File: src/rtl/instr_fetch_unit.sv
// Instruction fetch unit: PC, 1-cycle instruction ROM port, prefetch FIFO and valid/ready to decode.
// Optional saturating stall counter on port stall_cnt when IFETCH_STALL_CNT_EN is defined.
module instr_fetch_unit #(
    parameter logic [31:0] RESET_PC = 32'h0000_0000,
    parameter int unsigned DEPTH    = 4,
    parameter int unsigned AW       = 8
) (
    input  logic          clk,
    input  logic          rst,
    output logic          imem_en,
    output logic [AW-1:0] imem_addr,
    input  logic [31:0]   imem_rdata,
    input  logic          redirect,
    input  logic [31:0]   redirect_pc,
    output logic [31:0]   instr,
    output logic [31:0]   instr_pc,
    output logic          instr_valid,
    input  logic          instr_ready
`ifdef IFETCH_STALL_CNT_EN
    ,
    output logic [31:0]   stall_cnt
`endif
);

    localparam int unsigned   PW       = $clog2(DEPTH);
    localparam logic [PW+1:0] DEPTH_W  = (PW+2)'(DEPTH);
    localparam logic [31:0]   PC_MASK  = 32'hFFFF_FFFC;

    if (DEPTH < 2 || (DEPTH & (DEPTH - 1)) != 0) begin : gen_bad_depth
        $error("instr_fetch_unit: DEPTH must be a power of 2 and >= 2");
    end

    logic [31:0]   fetch_pc_q, fetch_pc_d;
    logic          pending_q, pending_d;
    logic [31:0]   pending_pc_q, pending_pc_d;
    logic [PW:0]   count_q, count_d;
    logic [PW-1:0] wr_ptr_q, wr_ptr_d;
    logic [PW-1:0] rd_ptr_q, rd_ptr_d;
    logic [31:0]   mem_instr_q [DEPTH];
    logic [31:0]   mem_pc_q    [DEPTH];
    logic [PW+1:0] occupancy;
    logic          push;
    logic          pop;

    // Credit counts the in-flight read but not a same-cycle pop, so a push never finds it full.
    assign occupancy = {1'b0, count_q} + {{(PW + 1){1'b0}}, pending_q};
    assign imem_en   = !rst && !redirect && (occupancy < DEPTH_W);
    assign imem_addr = fetch_pc_q[AW+1:2];

    // Redirect flushes: returning data and any pop in that cycle are discarded.
    assign push = pending_q && !redirect;
    assign pop  = instr_valid && instr_ready && !redirect;

    assign instr_valid = (count_q != '0);
    assign instr       = mem_instr_q[rd_ptr_q];
    assign instr_pc    = mem_pc_q[rd_ptr_q];

    always_comb begin
        fetch_pc_d   = fetch_pc_q;
        pending_d    = pending_q;
        pending_pc_d = pending_pc_q;
        count_d      = count_q;
        wr_ptr_d     = wr_ptr_q;
        rd_ptr_d     = rd_ptr_q;
        if (redirect) begin
            fetch_pc_d = redirect_pc & PC_MASK;
            pending_d  = 1'b0;
            count_d    = '0;
            wr_ptr_d   = '0;
            rd_ptr_d   = '0;
        end else begin
            pending_d = imem_en;
            if (imem_en) begin
                fetch_pc_d   = fetch_pc_q + 32'd4;
                pending_pc_d = fetch_pc_q;
            end
            if (push) begin
                wr_ptr_d = wr_ptr_q + PW'(1);
            end
            if (pop) begin
                rd_ptr_d = rd_ptr_q + PW'(1);
            end
            if (push && !pop) begin
                count_d = count_q + (PW + 1)'(1);
            end else if (!push && pop) begin
                count_d = count_q - (PW + 1)'(1);
            end
        end
    end

    always_ff @(posedge clk or posedge rst) begin
        if (rst) begin
            fetch_pc_q   <= RESET_PC & PC_MASK;
            pending_q    <= 1'b0;
            pending_pc_q <= 32'h0;
            count_q      <= '0;
            wr_ptr_q     <= '0;
            rd_ptr_q     <= '0;
        end else begin
            fetch_pc_q   <= fetch_pc_d;
            pending_q    <= pending_d;
            pending_pc_q <= pending_pc_d;
            count_q      <= count_d;
            wr_ptr_q     <= wr_ptr_d;
            rd_ptr_q     <= rd_ptr_d;
        end
    end

    always_ff @(posedge clk or posedge rst) begin
        if (rst) begin
            for (int i = 0; i < DEPTH; i++) begin
                mem_instr_q[i] <= 32'h0;
                mem_pc_q[i]    <= 32'h0;
            end
        end else if (push) begin
            mem_instr_q[wr_ptr_q] <= imem_rdata;
            mem_pc_q[wr_ptr_q]    <= pending_pc_q;
        end
    end

`ifdef IFETCH_STALL_CNT_EN
    logic [31:0] stall_cnt_q;

    always_ff @(posedge clk or posedge rst) begin
        if (rst) begin
            stall_cnt_q <= 32'h0;
        end else if (!instr_valid && !redirect && stall_cnt_q != 32'hFFFF_FFFF) begin
            stall_cnt_q <= stall_cnt_q + 32'd1;
        end
    end

    assign stall_cnt = stall_cnt_q;
`endif

    overflow_chk: assert property (@(posedge clk) disable iff (rst)
        push |-> ({1'b0, count_q} < DEPTH_W))
        else $error("instr_fetch_unit: push into full FIFO");

endmodule

File: config.mk
export PLATFORM = ihp-sg13g2
export DESIGN_NAME = instr_fetch_unit
export DESIGN_NICKNAME = d
export VERILOG_FILES = /design/src/rtl/instr_fetch_unit.sv
export SDC_FILE = /design/constraint.sdc
export NUM_CORES = 1
export LEC_CHECK = 0
export BUFFER_PORTS_ARGS = -buffer_cell sg13g2_buf_2
export CORE_MARGIN = 25
export CORE_UTILIZATION = 58
export DETAILED_ROUTE_END_ITERATION = 8
export PLACE_DENSITY = 0.89
export SYNTH_ARGS = -nofsm -noshare
export SYNTH_HDL_FRONTEND = slang
export SYNTH_SLANG_ARGS = --single-unit
File: constraint.sdc
create_clock -name clk -period 9.8 [get_ports clk]
set_input_delay 1.96 -clock clk [delete_from_list [all_inputs] [get_ports clk]]
set_output_delay 1.96 -clock clk [all_outputs]
set_load 0.02 [all_outputs]
# After elaboration in Yosys (flattened, before gate mapping)
# Cells that the tools add are included.
# totals
register_bits	328
inputBits	68
out_inout_bits	74
elab_cells	65
# op_classes
addsub	6
n_lt_le_gt_ge	4
mux	20
bitwise_logic	3
n_reduce_logical	18
# op_table
op	count
$bwmux W128	2
$mux W32	7
$bmux W32 S2	2
$demux W32 S2	1
$add A32 B3 Y32 const B	1
$mux W3	3
$logic_and A1 B1 Y1	8
$mux W2	4
$ge A3 B3 Y1 const B	2
$not A2 Y3	2
$reduce_bool A2 Y1	3
$reduce_bool A3 Y1	2
$add A2 B1 Y2 const B	2
$add A3 B1 Y4	1
$logic_not A1 Y1	4
$lt A4 B3 Y1 const B	1
$add A3 B1 Y3 const B	1
$lt A3 B1 Y1 const B	1
$sub A3 B1 Y3 const B	1
$reduce_and A2 Y1	1
$mux W1	1
$not A1 Y1	1

# Logic depth before layout (Yosys ltp)
# Gate-level depths: netlist of run 1.
# depth
word_depth	7
mapped_depth	8
mapped_depth_nobuf	5

# Worst setup path after synthesis of run 1
# Ideal clock, no wire load.
# synth_timing
kind	in2out
from	input rst
to	output imem_en
arrival_ps	2547
required_time_ps	7840
slack_ps	5293
cell_stages	4
path_buffers	2
path_cell_list	or2_1 -> buf_2 -> nor3_2 -> buf_1
# synth_between
elab_chain_cells	3
# synth_lines
item	line	rtl
from (decl)	9	input logic rst,
$logic_not A1 Y1 (no source line)	--	
$logic_and A1 B1 Y1 (2 in series)	47	assign imem_en = !rst && !redirect && (occupancy < DEPTH_W);
to (decl)	10	output logic imem_en,
# No other way between the ends.

# Final worst setup path of run 1
# Same ends and word-level chain as after synthesis.

==> flow_metrics.env, run 1 <==
export IMPL_clock_sinks=316
export IMPL_final_max_slew_viol_count=0
export IMPL_post_cts_setup_buffers=0
export IMPL_layout_area_overhead_vs_synth_pct=13.6
export IMPL_cts_root_buffer="buf_8"
export IMPL_avgViaCountPerCell=6.87
export IMPL_report_power_total_mw=3.81
export IMPL_worst_slew_margin_rel=0.786
export IMPL_crit_end="imem_en"
export IMPL_worstSetupStartpointType="input port"
export IMPL_final_seq_area_um2=15500
export IMPL_r2r_end="mem_pc_q[93]$_DFFE_PP0P_"
export IMPL_multi_input_comb_area_um2=9280
export IMPL_clock_path_buffers=3
export IMPL_critPathMostFrequentCell="buf_2"
export IMPL_place_detailed_hpwl_um=31400
export IMPL_critPathRequiredTime_ps=7840
export IMPL_diodes=0
export IMPL_setup_worst_path_end_class="output pin"
export IMPL_drv_fanout=0
export IMPL_metal2Wirelength_um=22500
export IMPL_drv_max_cap_violation_count=0
export IMPL_worst_skew_pair_late_latency_ps=300
export IMPL_max_freq_mhz=218
export IMPL_numPlacedInstances=1105
export IMPL_routed_metal3_length_um=19400
export IMPL_design_portCount=142
export IMPL_tapCellCount=0
export IMPL_rr_startpoint="pending_q$_DFF_PP0_"
export IMPL_grt_max_degree=9
export IMPL_detail_route_drc_violations=0
export IMPL_cts_made_buffers=49
export IMPL_io_buffers=137
export IMPL_min_period_ps=4580
export IMPL_leakagePower_nw=1150
export IMPL_gp_congestion=0.515
export IMPL_max_stage_delay_on_crit_path_ps=270
export IMPL_core_rowCount=55
export IMPL_yosysWarnings=1
export IMPL_setup_repair_after_global_routing_missed_its_margin="false"
export IMPL_nNetsFinal=1224
export IMPL_synth_sequential_area_ratio=0.607
export IMPL_highest_layer="Metal4"
export IMPL_fin_ws_ps=5220
export IMPL_floorplan_die_height_um=260
export IMPL_fillCellCount=1763
export IMPL_antenna_found_initial=0
export IMPL_cts_tree="built"
export IMPL_final_core_utilization=0.666
export IMPL_r2r_setup_slack_ps=7740
export IMPL_detailed_place_area_um2=26900
export IMPL_final_setup_tns_ps=0
export IMPL_number_of_distinct_library_cell_variants_in_the_gate_level_netlist_after_synthesis=32
export IMPL_finalSetupViolations=0
export IMPL_final_antenna_violating_net_count=0
export IMPL_cp_arrival_ps=2620
export IMPL_floorplan_core_area_um2=43500
export IMPL_total_grt_usage=0.0816
export IMPL_1st_iter_drt_viols=372
export IMPL_grt_first_pass_wirelength_um=65800
export IMPL_crit_path_top_delay_cell="nor3_2"
export IMPL_instance_count_of_the_mapped_netlist=919
export IMPL_avgSynthCellArea_um2=27.8
export IMPL_die_width_um=260
export IMPL_worst_hold_startpoint="mem_instr_q[94]$_DFFE_PP0P_"
export IMPL_metal4RoutedLength_um=369
export IMPL_min_path_type="flip-flop to flip-flop"
export IMPL_r2r_cells=7
export IMPL_drt_first_pass_iters=4
export IMPL_setup_worst_path_class="input port to output pin"
export IMPL_num_vias=7934
export IMPL_max_fo_critical_path=8
export IMPL_wl_per_cell_um=36.6
export IMPL_dominantRegCellSynth="dfrbpq_1"
export IMPL_floorplan_initialDensity=0.587
export IMPL_htreeDepth=3
export IMPL_grt_pass1_vias=8888
export IMPL_cts_clk_slew_worst_paths_ps=20
export IMPL_number_of_cells_upsized_or_downsized_after_cts=0
export IMPL_pre_cts_ws_ps=5220
export IMPL_critical_path_cell_list="buf_2, or2_1, nor3_2, buf_2"
export IMPL_cts_hold_repair_buffers=0
export IMPL_hold_viol=0
export IMPL_finalInstanceArea_um2=29000
export IMPL_die_area_um2=67500
export IMPL_synth_area_um2=25500
export IMPL_globalRoute_totalOverflow=0
export IMPL_postRouteWirelength_um=42200
export IMPL_worst_slew_pin_slew_ps=536
export IMPL_p_per_area_nw_per_um2=131
export IMPL_finalCritPeriodShare=0.467
export IMPL_layout_drive_gt1_share=0.166
export IMPL_flop_and_latch_count_out_of_synthesis=316
export IMPL_outcome="finished, final reports clean"
export IMPL_maximum_vdd_ir_drop_v=0.00153
export IMPL_setup_worst_path_start="rst"
export IMPL_fin_worst_skew_ps=9.21
export IMPL_hold_ws_ps=314
export IMPL_fin_cells=1155
[cells in the mapped netlist, types with 10 or more instances]
master	count	area share
dfrbpq_1	316	0.61
nand2_1	38	0.011
buf_1	33	0.0094
nor2_1	12	0.0034
xor2_1	23	0.013
buf_2	35	0.012
nand3_1	17	0.0060
o21ai_1	29	0.010
xnor2_1	10	0.0057
nand4_1	11	0.0047
mux4_1	62	0.093
mux2_1	281	0.20
[flip-flops by register name, summed over array words and instances, names as in the netlist]
register      flops
mem_pc_q        120
count_q           3
rd_ptr_q          2
pending_q         1
mem_instr_q     128
fetch_pc_q       30
wr_ptr_q          2
pending_pc_q     30
[worst min path at each step]
stage	end	slack, ps	depth (start not counted)
6_report	mem_instr_q[94]$_DFFE_PP0P_	310	1
3_5_place_dp	mem_instr_q[119]$_DFFE_PP0P_	310	1
4_1_cts	mem_pc_q[110]$_DFFE_PP0P_	320	1
2_1_floorplan	mem_instr_q[55]$_DFFE_PP0P_	300	1
3_3_place_gp	mem_instr_q[105]$_DFFE_PP0P_	310	1
5_1_grt	mem_pc_q[37]$_DFFE_PP0P_	320	1
[kinds of logic (layout without fill, tap and decap cells)]
family / Yosys count / after routing / synth area share
AO/OA/AOI/OAI: 32 / 32 / 0.0115
AND/OR/NAND/NOR: 113 / 113 / 0.0409
XOR/XNOR: 33 / 33 / 0.0188
buffers and inverters: 81 / 316 / 0.0296
flip-flops: 316 / 316 / 0.607
other: 1 / 2 / 0.000284
multiplexers: 343 / 343 / 0.292
[power by group]
group | switching, mW | internal, mW
logic | 0.262 | 0.349
clock network | 0.353 | 0.659
registers | 0.112 | 2.08
[per-layer routing]
layer	global-route usage	up-vias
Metal1	-	4148
Metal2	0.199	3724
Metal3	0.134	62
Metal4	0	0
Metal5	0	-
[layout make-up]
class | count | area share
Sequential cell | 316 | 0.534
Tie cell | 2 | 0.000501
Multi-Input combinational cell | 521 | 0.320
Inverter | 4 | 0.000751
Timing Repair Buffer | 262 | 0.0742
Clock buffer | 49 | 0.0699
Clock inverter | 1 | 0.000376
[worst max-delay path, delay by kind of cell]
family        cells  cell delay (ps)
simple gates      2              420
buf+inv           2              240
[layout by cell type, fill, tap and decap left out, drive strengths merged, types with 10 or more instances in the layout]
cell type,instances
mux2,281
dfrbpq,316
nand2,38
mux4,62
xnor2,10
o21ai,29
nand4,11
buf,311
nor2,12
nand3,17
xor2,23
Note: power is estimated with default switching activity, not from simulation.
==> run 2, diff against run 1 <==
--- a/config.mk
+++ b/config.mk
@@ -7,9 +7,9 @@
 export LEC_CHECK = 0
 export BUFFER_PORTS_ARGS = -buffer_cell sg13g2_buf_2
 export CORE_MARGIN = 25
-export CORE_UTILIZATION = 58
+export CORE_UTILIZATION = 53
 export DETAILED_ROUTE_END_ITERATION = 8
-export PLACE_DENSITY = 0.89
+export PLACE_DENSITY = 0.86
 export SYNTH_ARGS = -nofsm -noshare
 export SYNTH_HDL_FRONTEND = slang
 export SYNTH_SLANG_ARGS = --single-unit
==> constraint.sdc (replaced) <==
create_clock -name clk -period 3.9 [get_ports clk]
set_input_delay 0.78 -clock clk [delete_from_list [all_inputs] [get_ports clk]]
set_output_delay 0.78 -clock clk [all_outputs]
set_load 0.02 [all_outputs]
==> flow_metrics.env, run 2 (synthesis gave the netlist of run 1 again) <==
export IMPL_io_buffers=137
export IMPL_design_portCount=142
export IMPL_crit_end="instr[25]"
export IMPL_timing_critical_path_buf_inv=3
export IMPL_worst_skew_pair_late_latency_ps=310
export IMPL_cts_root_buffer="buf_8"
export IMPL_top_register="mem_instr_q"
export IMPL_post_cts_setup_buffers=0
export IMPL_avgViaCountPerCell=6.98
export IMPL_total_grt_usage=0.0778
export IMPL_critical_path_cell_list="buf_1, buf_1, mux4_1, buf_2"
export IMPL_leakagePower_nw=1370
export IMPL_setup_worst_path_start="rd_ptr_q[1]$_DFFE_PP0P_"
export IMPL_wl_per_cell_um=37.4
export IMPL_layout_cells_most_common="dfrbpq_1"
export IMPL_tapCellCount=0
export IMPL_setup_worst_path_class="flip-flop to output pin"
export IMPL_floorplan_initialDensity=0.541
export IMPL_setup_repair_after_global_routing_missed_its_margin="false"
export IMPL_r2r_setup_slack_ps=1840
export IMPL_mostFrequentLayoutCells="dfrbpq_1, mux2_1, buf_2"
export IMPL_place_detailed_hpwl_um=31900
export IMPL_cts_hold_repair_buffers=0
export IMPL_worst_slew_margin_rel=0.818
export IMPL_critPathRequiredTime_ps=3120
export IMPL_nNetsFinal=1226
export IMPL_number_of_cells_upsized_or_downsized_after_cts=0
export IMPL_rr_startpoint="pending_q$_DFF_PP0_"
export IMPL_r2r_cells=8
export IMPL_die_width_um=269
export IMPL_worst_slew_pin_slew_ps=455
export IMPL_cts_made_buffers=49
export IMPL_grt_pass1_vias=9090
export IMPL_final_setup_tns_ps=0
export IMPL_globalRoute_totalOverflow=0
export IMPL_maximum_vdd_ir_drop_v=0.00296
export IMPL_drt_first_pass_iters=4
export IMPL_largest_register_ff_count=128
export IMPL_pre_cts_ws_ps=1240
export IMPL_num_vias=8079
export IMPL_htreeDepth=3
export IMPL_r2r_end="mem_instr_q[50]$_DFFE_PP0P_"
export IMPL_hold_viol=0
export IMPL_grt_first_pass_wirelength_um=66900
export IMPL_max_stage_delay_on_crit_path_ps=360
export IMPL_layout_drive_gt1_share=0.171
export IMPL_outcome="finished, final reports clean"
export IMPL_detail_route_drc_violations=0
export IMPL_p_per_area_nw_per_um2=331
export IMPL_worstSetupStartpointType="flip-flop"
export IMPL_biggestRegsByFlops="mem_instr_q (128), mem_pc_q (120)"
export IMPL_floorplan_core_area_um2=47200
export IMPL_critPathMostFrequentCell="buf_1"
export IMPL_drv_fanout=0
export IMPL_cp_top_delay_family="buffers and inverters"
export IMPL_min_path_type="flip-flop to flip-flop"
export IMPL_cts_tree="built"
export IMPL_cts_clk_slew_worst_paths_ps=30
export IMPL_clock_sinks=316
export IMPL_antenna_found_initial=0
export IMPL_1st_iter_drt_viols=343
export IMPL_clock_path_buffers=3
export IMPL_max_fo_critical_path=8
export IMPL_finalCritPeriodShare=0.663
export IMPL_final_max_slew_viol_count=0
export IMPL_diodes=0
export IMPL_max_freq_mhz=387
export IMPL_final_antenna_violating_net_count=0
export IMPL_gp_congestion=0.545
export IMPL_final_core_utilization=0.615
export IMPL_fin_worst_skew_ps=7.32
export IMPL_die_area_um2=72600
export IMPL_fin_ws_ps=1320
export IMPL_grt_max_degree=9
export IMPL_layout_area_overhead_vs_synth_pct=13.7
export IMPL_postRouteWirelength_um=43300
export IMPL_min_period_ps=2580
export IMPL_cp_arrival_ps=1800
export IMPL_timing_critical_path_depth=4
export IMPL_floorplan_die_height_um=269
export IMPL_drv_max_cap_violation_count=0
export IMPL_core_rowCount=57
export IMPL_crit_path_top_delay_cell="buf_1"
export IMPL_finalSetupViolations=0
export IMPL_setup_worst_path_end_class="output pin"
## run 2: cell types whose count changed in the layout (fill, tap and decap cells not counted), sizes merged
cell  change
buf       +2
## run 2: report_power, final
group          switching, mW  internal [mW]  total, mW
logic                  0.675          0.877       1.55
clock network          0.902           1.66       2.56
registers              0.277           5.21       5.49
total                   1.85           7.75       9.60
## run 2: worst min-delay path by stage
stage | start | end | slack (ps) | cells after the start
global placement | mem_pc_q[110]$_DFFE_PP0P_ | mem_pc_q[110]$_DFFE_PP0P_ | 310 | 1
floorplan | mem_instr_q[55]$_DFFE_PP0P_ | mem_instr_q[55]$_DFFE_PP0P_ | 300 | 1
detailed placement | mem_instr_q[32]$_DFFE_PP0P_ | mem_instr_q[32]$_DFFE_PP0P_ | 310 | 1
finish | mem_pc_q[86]$_DFFE_PP0P_ | mem_pc_q[86]$_DFFE_PP0P_ | 310 | 1
global route | mem_instr_q[61]$_DFFE_PP0P_ | mem_instr_q[61]$_DFFE_PP0P_ | 320 | 1
CTS | mem_pc_q[125]$_DFFE_PP0P_ | mem_pc_q[125]$_DFFE_PP0P_ | 320 | 1
## run 2: routing by layer
layer,wire length [um],track usage
Metal5,0,0
Metal4,392,0
Metal3,20900,0.134
Metal2,22000,0.182
## run 2: metrics by stage
| stage | hold slack (ps) | instance area [um2] | total power, mW | instances |
|---|---|---|---|---|
| 2_1_floorplan | 299 | 25500 | 6.57 | 920 |
| 3_3_place_gp | 308 | 27000 | 7.03 | 1107 |
| 3_5_place_dp | 310 | 27000 | 7.09 | 1107 |
| 4_1_cts | 317 | 29000 | 9.65 | 1157 |
| 5_1_grt | 322 | 29000 | 9.91 | 1157 |
| 6_report | 315 | 29000 | 9.60 | 1157 |
## run 2: layout make-up
cell class                      instances  area, um2
Inverter                                4       23.6
Clock inverter                          1       10.9
Clock buffer                           49       2030
Multi-Input combinational cell        521       9280
Timing Repair Buffer                  264       2170
Tie cell                                2       14.5
Fill cell                            2067      18200
Sequential cell                       316      15500
==> run 3, diff against run 2 <==
==> constraint.sdc (replaced) <==
create_clock -name clk -period 2.1 [get_ports clk]
set_input_delay 0.42 -clock clk [delete_from_list [all_inputs] [get_ports clk]]
set_output_delay 0.42 -clock clk [all_outputs]
set_load 0.02 [all_outputs]
==> flow_metrics.env, run 3 (synthesis gave the netlist of run 1 again) <==
export IMPL_layout_area_overhead_vs_synth_pct=15.0
export IMPL_post_cts_setup_buffers=0
export IMPL_grt_max_degree=9
export IMPL_setup_worst_path_end_class="output pin"
export IMPL_die_width_um=269
export IMPL_cts_root_buffer="buf_8"
export IMPL_design_portCount=142
export IMPL_hold_viol=0
export IMPL_largest_register_ff_count=128
export IMPL_fillCellCount=2025
export IMPL_maximum_vdd_ir_drop_v=0.00783
export IMPL_drv_max_cap_violation_count=0
export IMPL_intPower_mw=14.4
export IMPL_max_freq_mhz=527
export IMPL_diodes=0
export IMPL_groute_layer_metal3_usage=0.133
export IMPL_mostFrequentLayoutCells="dfrbpq_1, mux2_1, buf_2"
export IMPL_global_route_peak_usage_layer="Metal2"
export IMPL_num_vias=8074
export IMPL_drv_fanout=0
export IMPL_r2r_end="fetch_pc_q[29]$_DFFE_PP0P_"
export IMPL_1st_iter_drt_viols=314
export IMPL_nNetsFinal=1254
export IMPL_leakagePower_nw=1360
export IMPL_timing_hold_worst_endpoint="fetch_pc_q[28]$_DFFE_PP0P_"
export IMPL_switching_share=0.192
export IMPL_min_period_ps=1900
export IMPL_grt_first_pass_wirelength_um=67600
export IMPL_fin_worst_skew_ps=11.5
export IMPL_detailed_place_area_um2=27300
export IMPL_worst_skew_pair_late_latency_ps=310
export IMPL_finalCritPeriodShare=0.904
export IMPL_finalSetupViolations=0
export IMPL_p_comb_frac=0.163
export IMPL_floorplan_core_area_um2=47200
export IMPL_cp_arrival_ps=1480
export IMPL_htreeDepth=3
export IMPL_worstSetupStartpointType="flip-flop"
export IMPL_grt_pass1_vias=8951
export IMPL_max_fo_critical_path=8
export IMPL_cts_made_buffers=49
export IMPL_hold_path_depth=3
export IMPL_power_frac_seq=0.572
export IMPL_tapCellCount=0
export IMPL_worst_slew_pin_slew_ps=472
export IMPL_floorplan_initialDensity=0.541
export IMPL_setup_worst_path_class="flip-flop to output pin"
export IMPL_r2r_cells=6
export IMPL_cts_hold_repair_buffers=0
export IMPL_report_power_total_mw=17.8
export IMPL_floorplan_die_height_um=269
export IMPL_clockPowerShare=0.265
export IMPL_cts_clk_slew_worst_paths_ps=30
export IMPL_final_antenna_violating_net_count=0
export IMPL_final_setup_tns_ps=0
export IMPL_biggestRegsByFlops="mem_instr_q (128), mem_pc_q (120)"
export IMPL_drt_first_pass_iters=5
export IMPL_min_path_type="input port to flip-flop"
export IMPL_final_max_slew_viol_count=0
export IMPL_clock_path_buffers=3
export IMPL_critPathRequiredTime_ps=1680
export IMPL_avgViaCountPerCell=6.81
export IMPL_globalRoute_totalOverflow=0
export IMPL_worst_hold_startpoint="redirect_pc[28]"
export IMPL_outcome="finished, final reports clean"
export IMPL_grt_util_metal2=0.191
export IMPL_total_grt_usage=0.0796
export IMPL_power_switching_mw=3.43
export IMPL_clock_sinks=316
export IMPL_gp_congestion=0.542
export IMPL_cts_tree="built"
export IMPL_worst_slew_margin_rel=0.812
export IMPL_layout_cells_most_common="dfrbpq_1"
export IMPL_postRouteWirelength_um=44400
export IMPL_layout_drive_gt1_share=0.192
export IMPL_global_route_usage_metal4=0
export IMPL_detail_route_drc_violations=0
export IMPL_finalInstanceArea_um2=29400
export IMPL_die_area_um2=72600
export IMPL_rr_startpoint="fetch_pc_q[10]$_DFFE_PP0P_"
export IMPL_fin_cells=1185
export IMPL_r2r_setup_slack_ps=500
export IMPL_place_detailed_hpwl_um=32800
export IMPL_antenna_found_initial=0
export IMPL_number_of_cells_upsized_or_downsized_after_cts=0
export IMPL_setup_repair_after_global_routing_missed_its_margin="false"
export IMPL_core_rowCount=57
export IMPL_p_per_area_nw_per_um2=608
export IMPL_top_register="mem_instr_q"
export IMPL_fin_ws_ps=202
export IMPL_pre_cts_ws_ps=334
export IMPL_io_buffers=137
export IMPL_wl_per_cell_um=37.5
export IMPL_numPlacedInstances=1135
-- run 3: cell type report --
cell class	count	area (um2)	area share
flip-flops and latches	316	15500	0.527
multi-input cells	521	9280	0.316
repair buffers	292	2520	0.0857
clock buffers	49	2030	0.0690
inverters	4	27.2	0.000927
tie cells	2	14.5	0.000494
clock inverters	1	10.9	0.000371
-- run 3: worst max-delay path by stage --
stage	startpoint	to	slack, ps	cells after the start
floorplan	rst	count_q[0]$_DFFE_PP0P_	100	1
global placement	redirect	mem_pc_q[104]$_DFFE_PP0P_	370	5
CTS	rd_ptr_q[1]$_DFFE_PP0P_	instr[24]	170	3
global route	rd_ptr_q[1]$_DFFE_PP0P_	instr[24]	110	3
detailed placement	rst	fetch_pc_q[29]$_DFFE_PP0P_	330	7
finish	rd_ptr_q[1]$_DFFE_PP0P_	instr[24]	200	3
-- run 3: critical path, stage by stage (launching register included) --
cell,delay (ps)
dfrbpq_1,340
buf_1,370
mux4_1,340
buf_2,120
-- run 3: power groups by stage --
stage | Sequential, mW | Clock [mW] | Combinational [mW]
finish | 10.2 | 4.73 | 2.92
floorplan | 10.1 | 0 | 2.10
global placement | 10.2 | 0 | 2.89
global route | 10.3 | 4.99 | 3.13
detailed placement | 10.3 | 0 | 2.93
CTS | 10.2 | 4.75 | 2.97
-- run 3: through the flow --
step	hold slack (ps)	util
2_1_floorplan	299	-
3_3_place_gp	308	0.579
3_5_place_dp	309	0.579
4_1_cts	247	0.622
5_1_grt	241	0.622
6_report	279	0.622
-- run 3: routing by layer --
metal | part of all wire | vias up | routed length [um]
Metal4 | 0.0084 | 0 | 372
Metal2 | 0.53 | 3808 | 23300
Metal1 | - | 4205 | -
Metal3 | 0.47 | 61 | 20700
Metal5 | 0 | - | 0
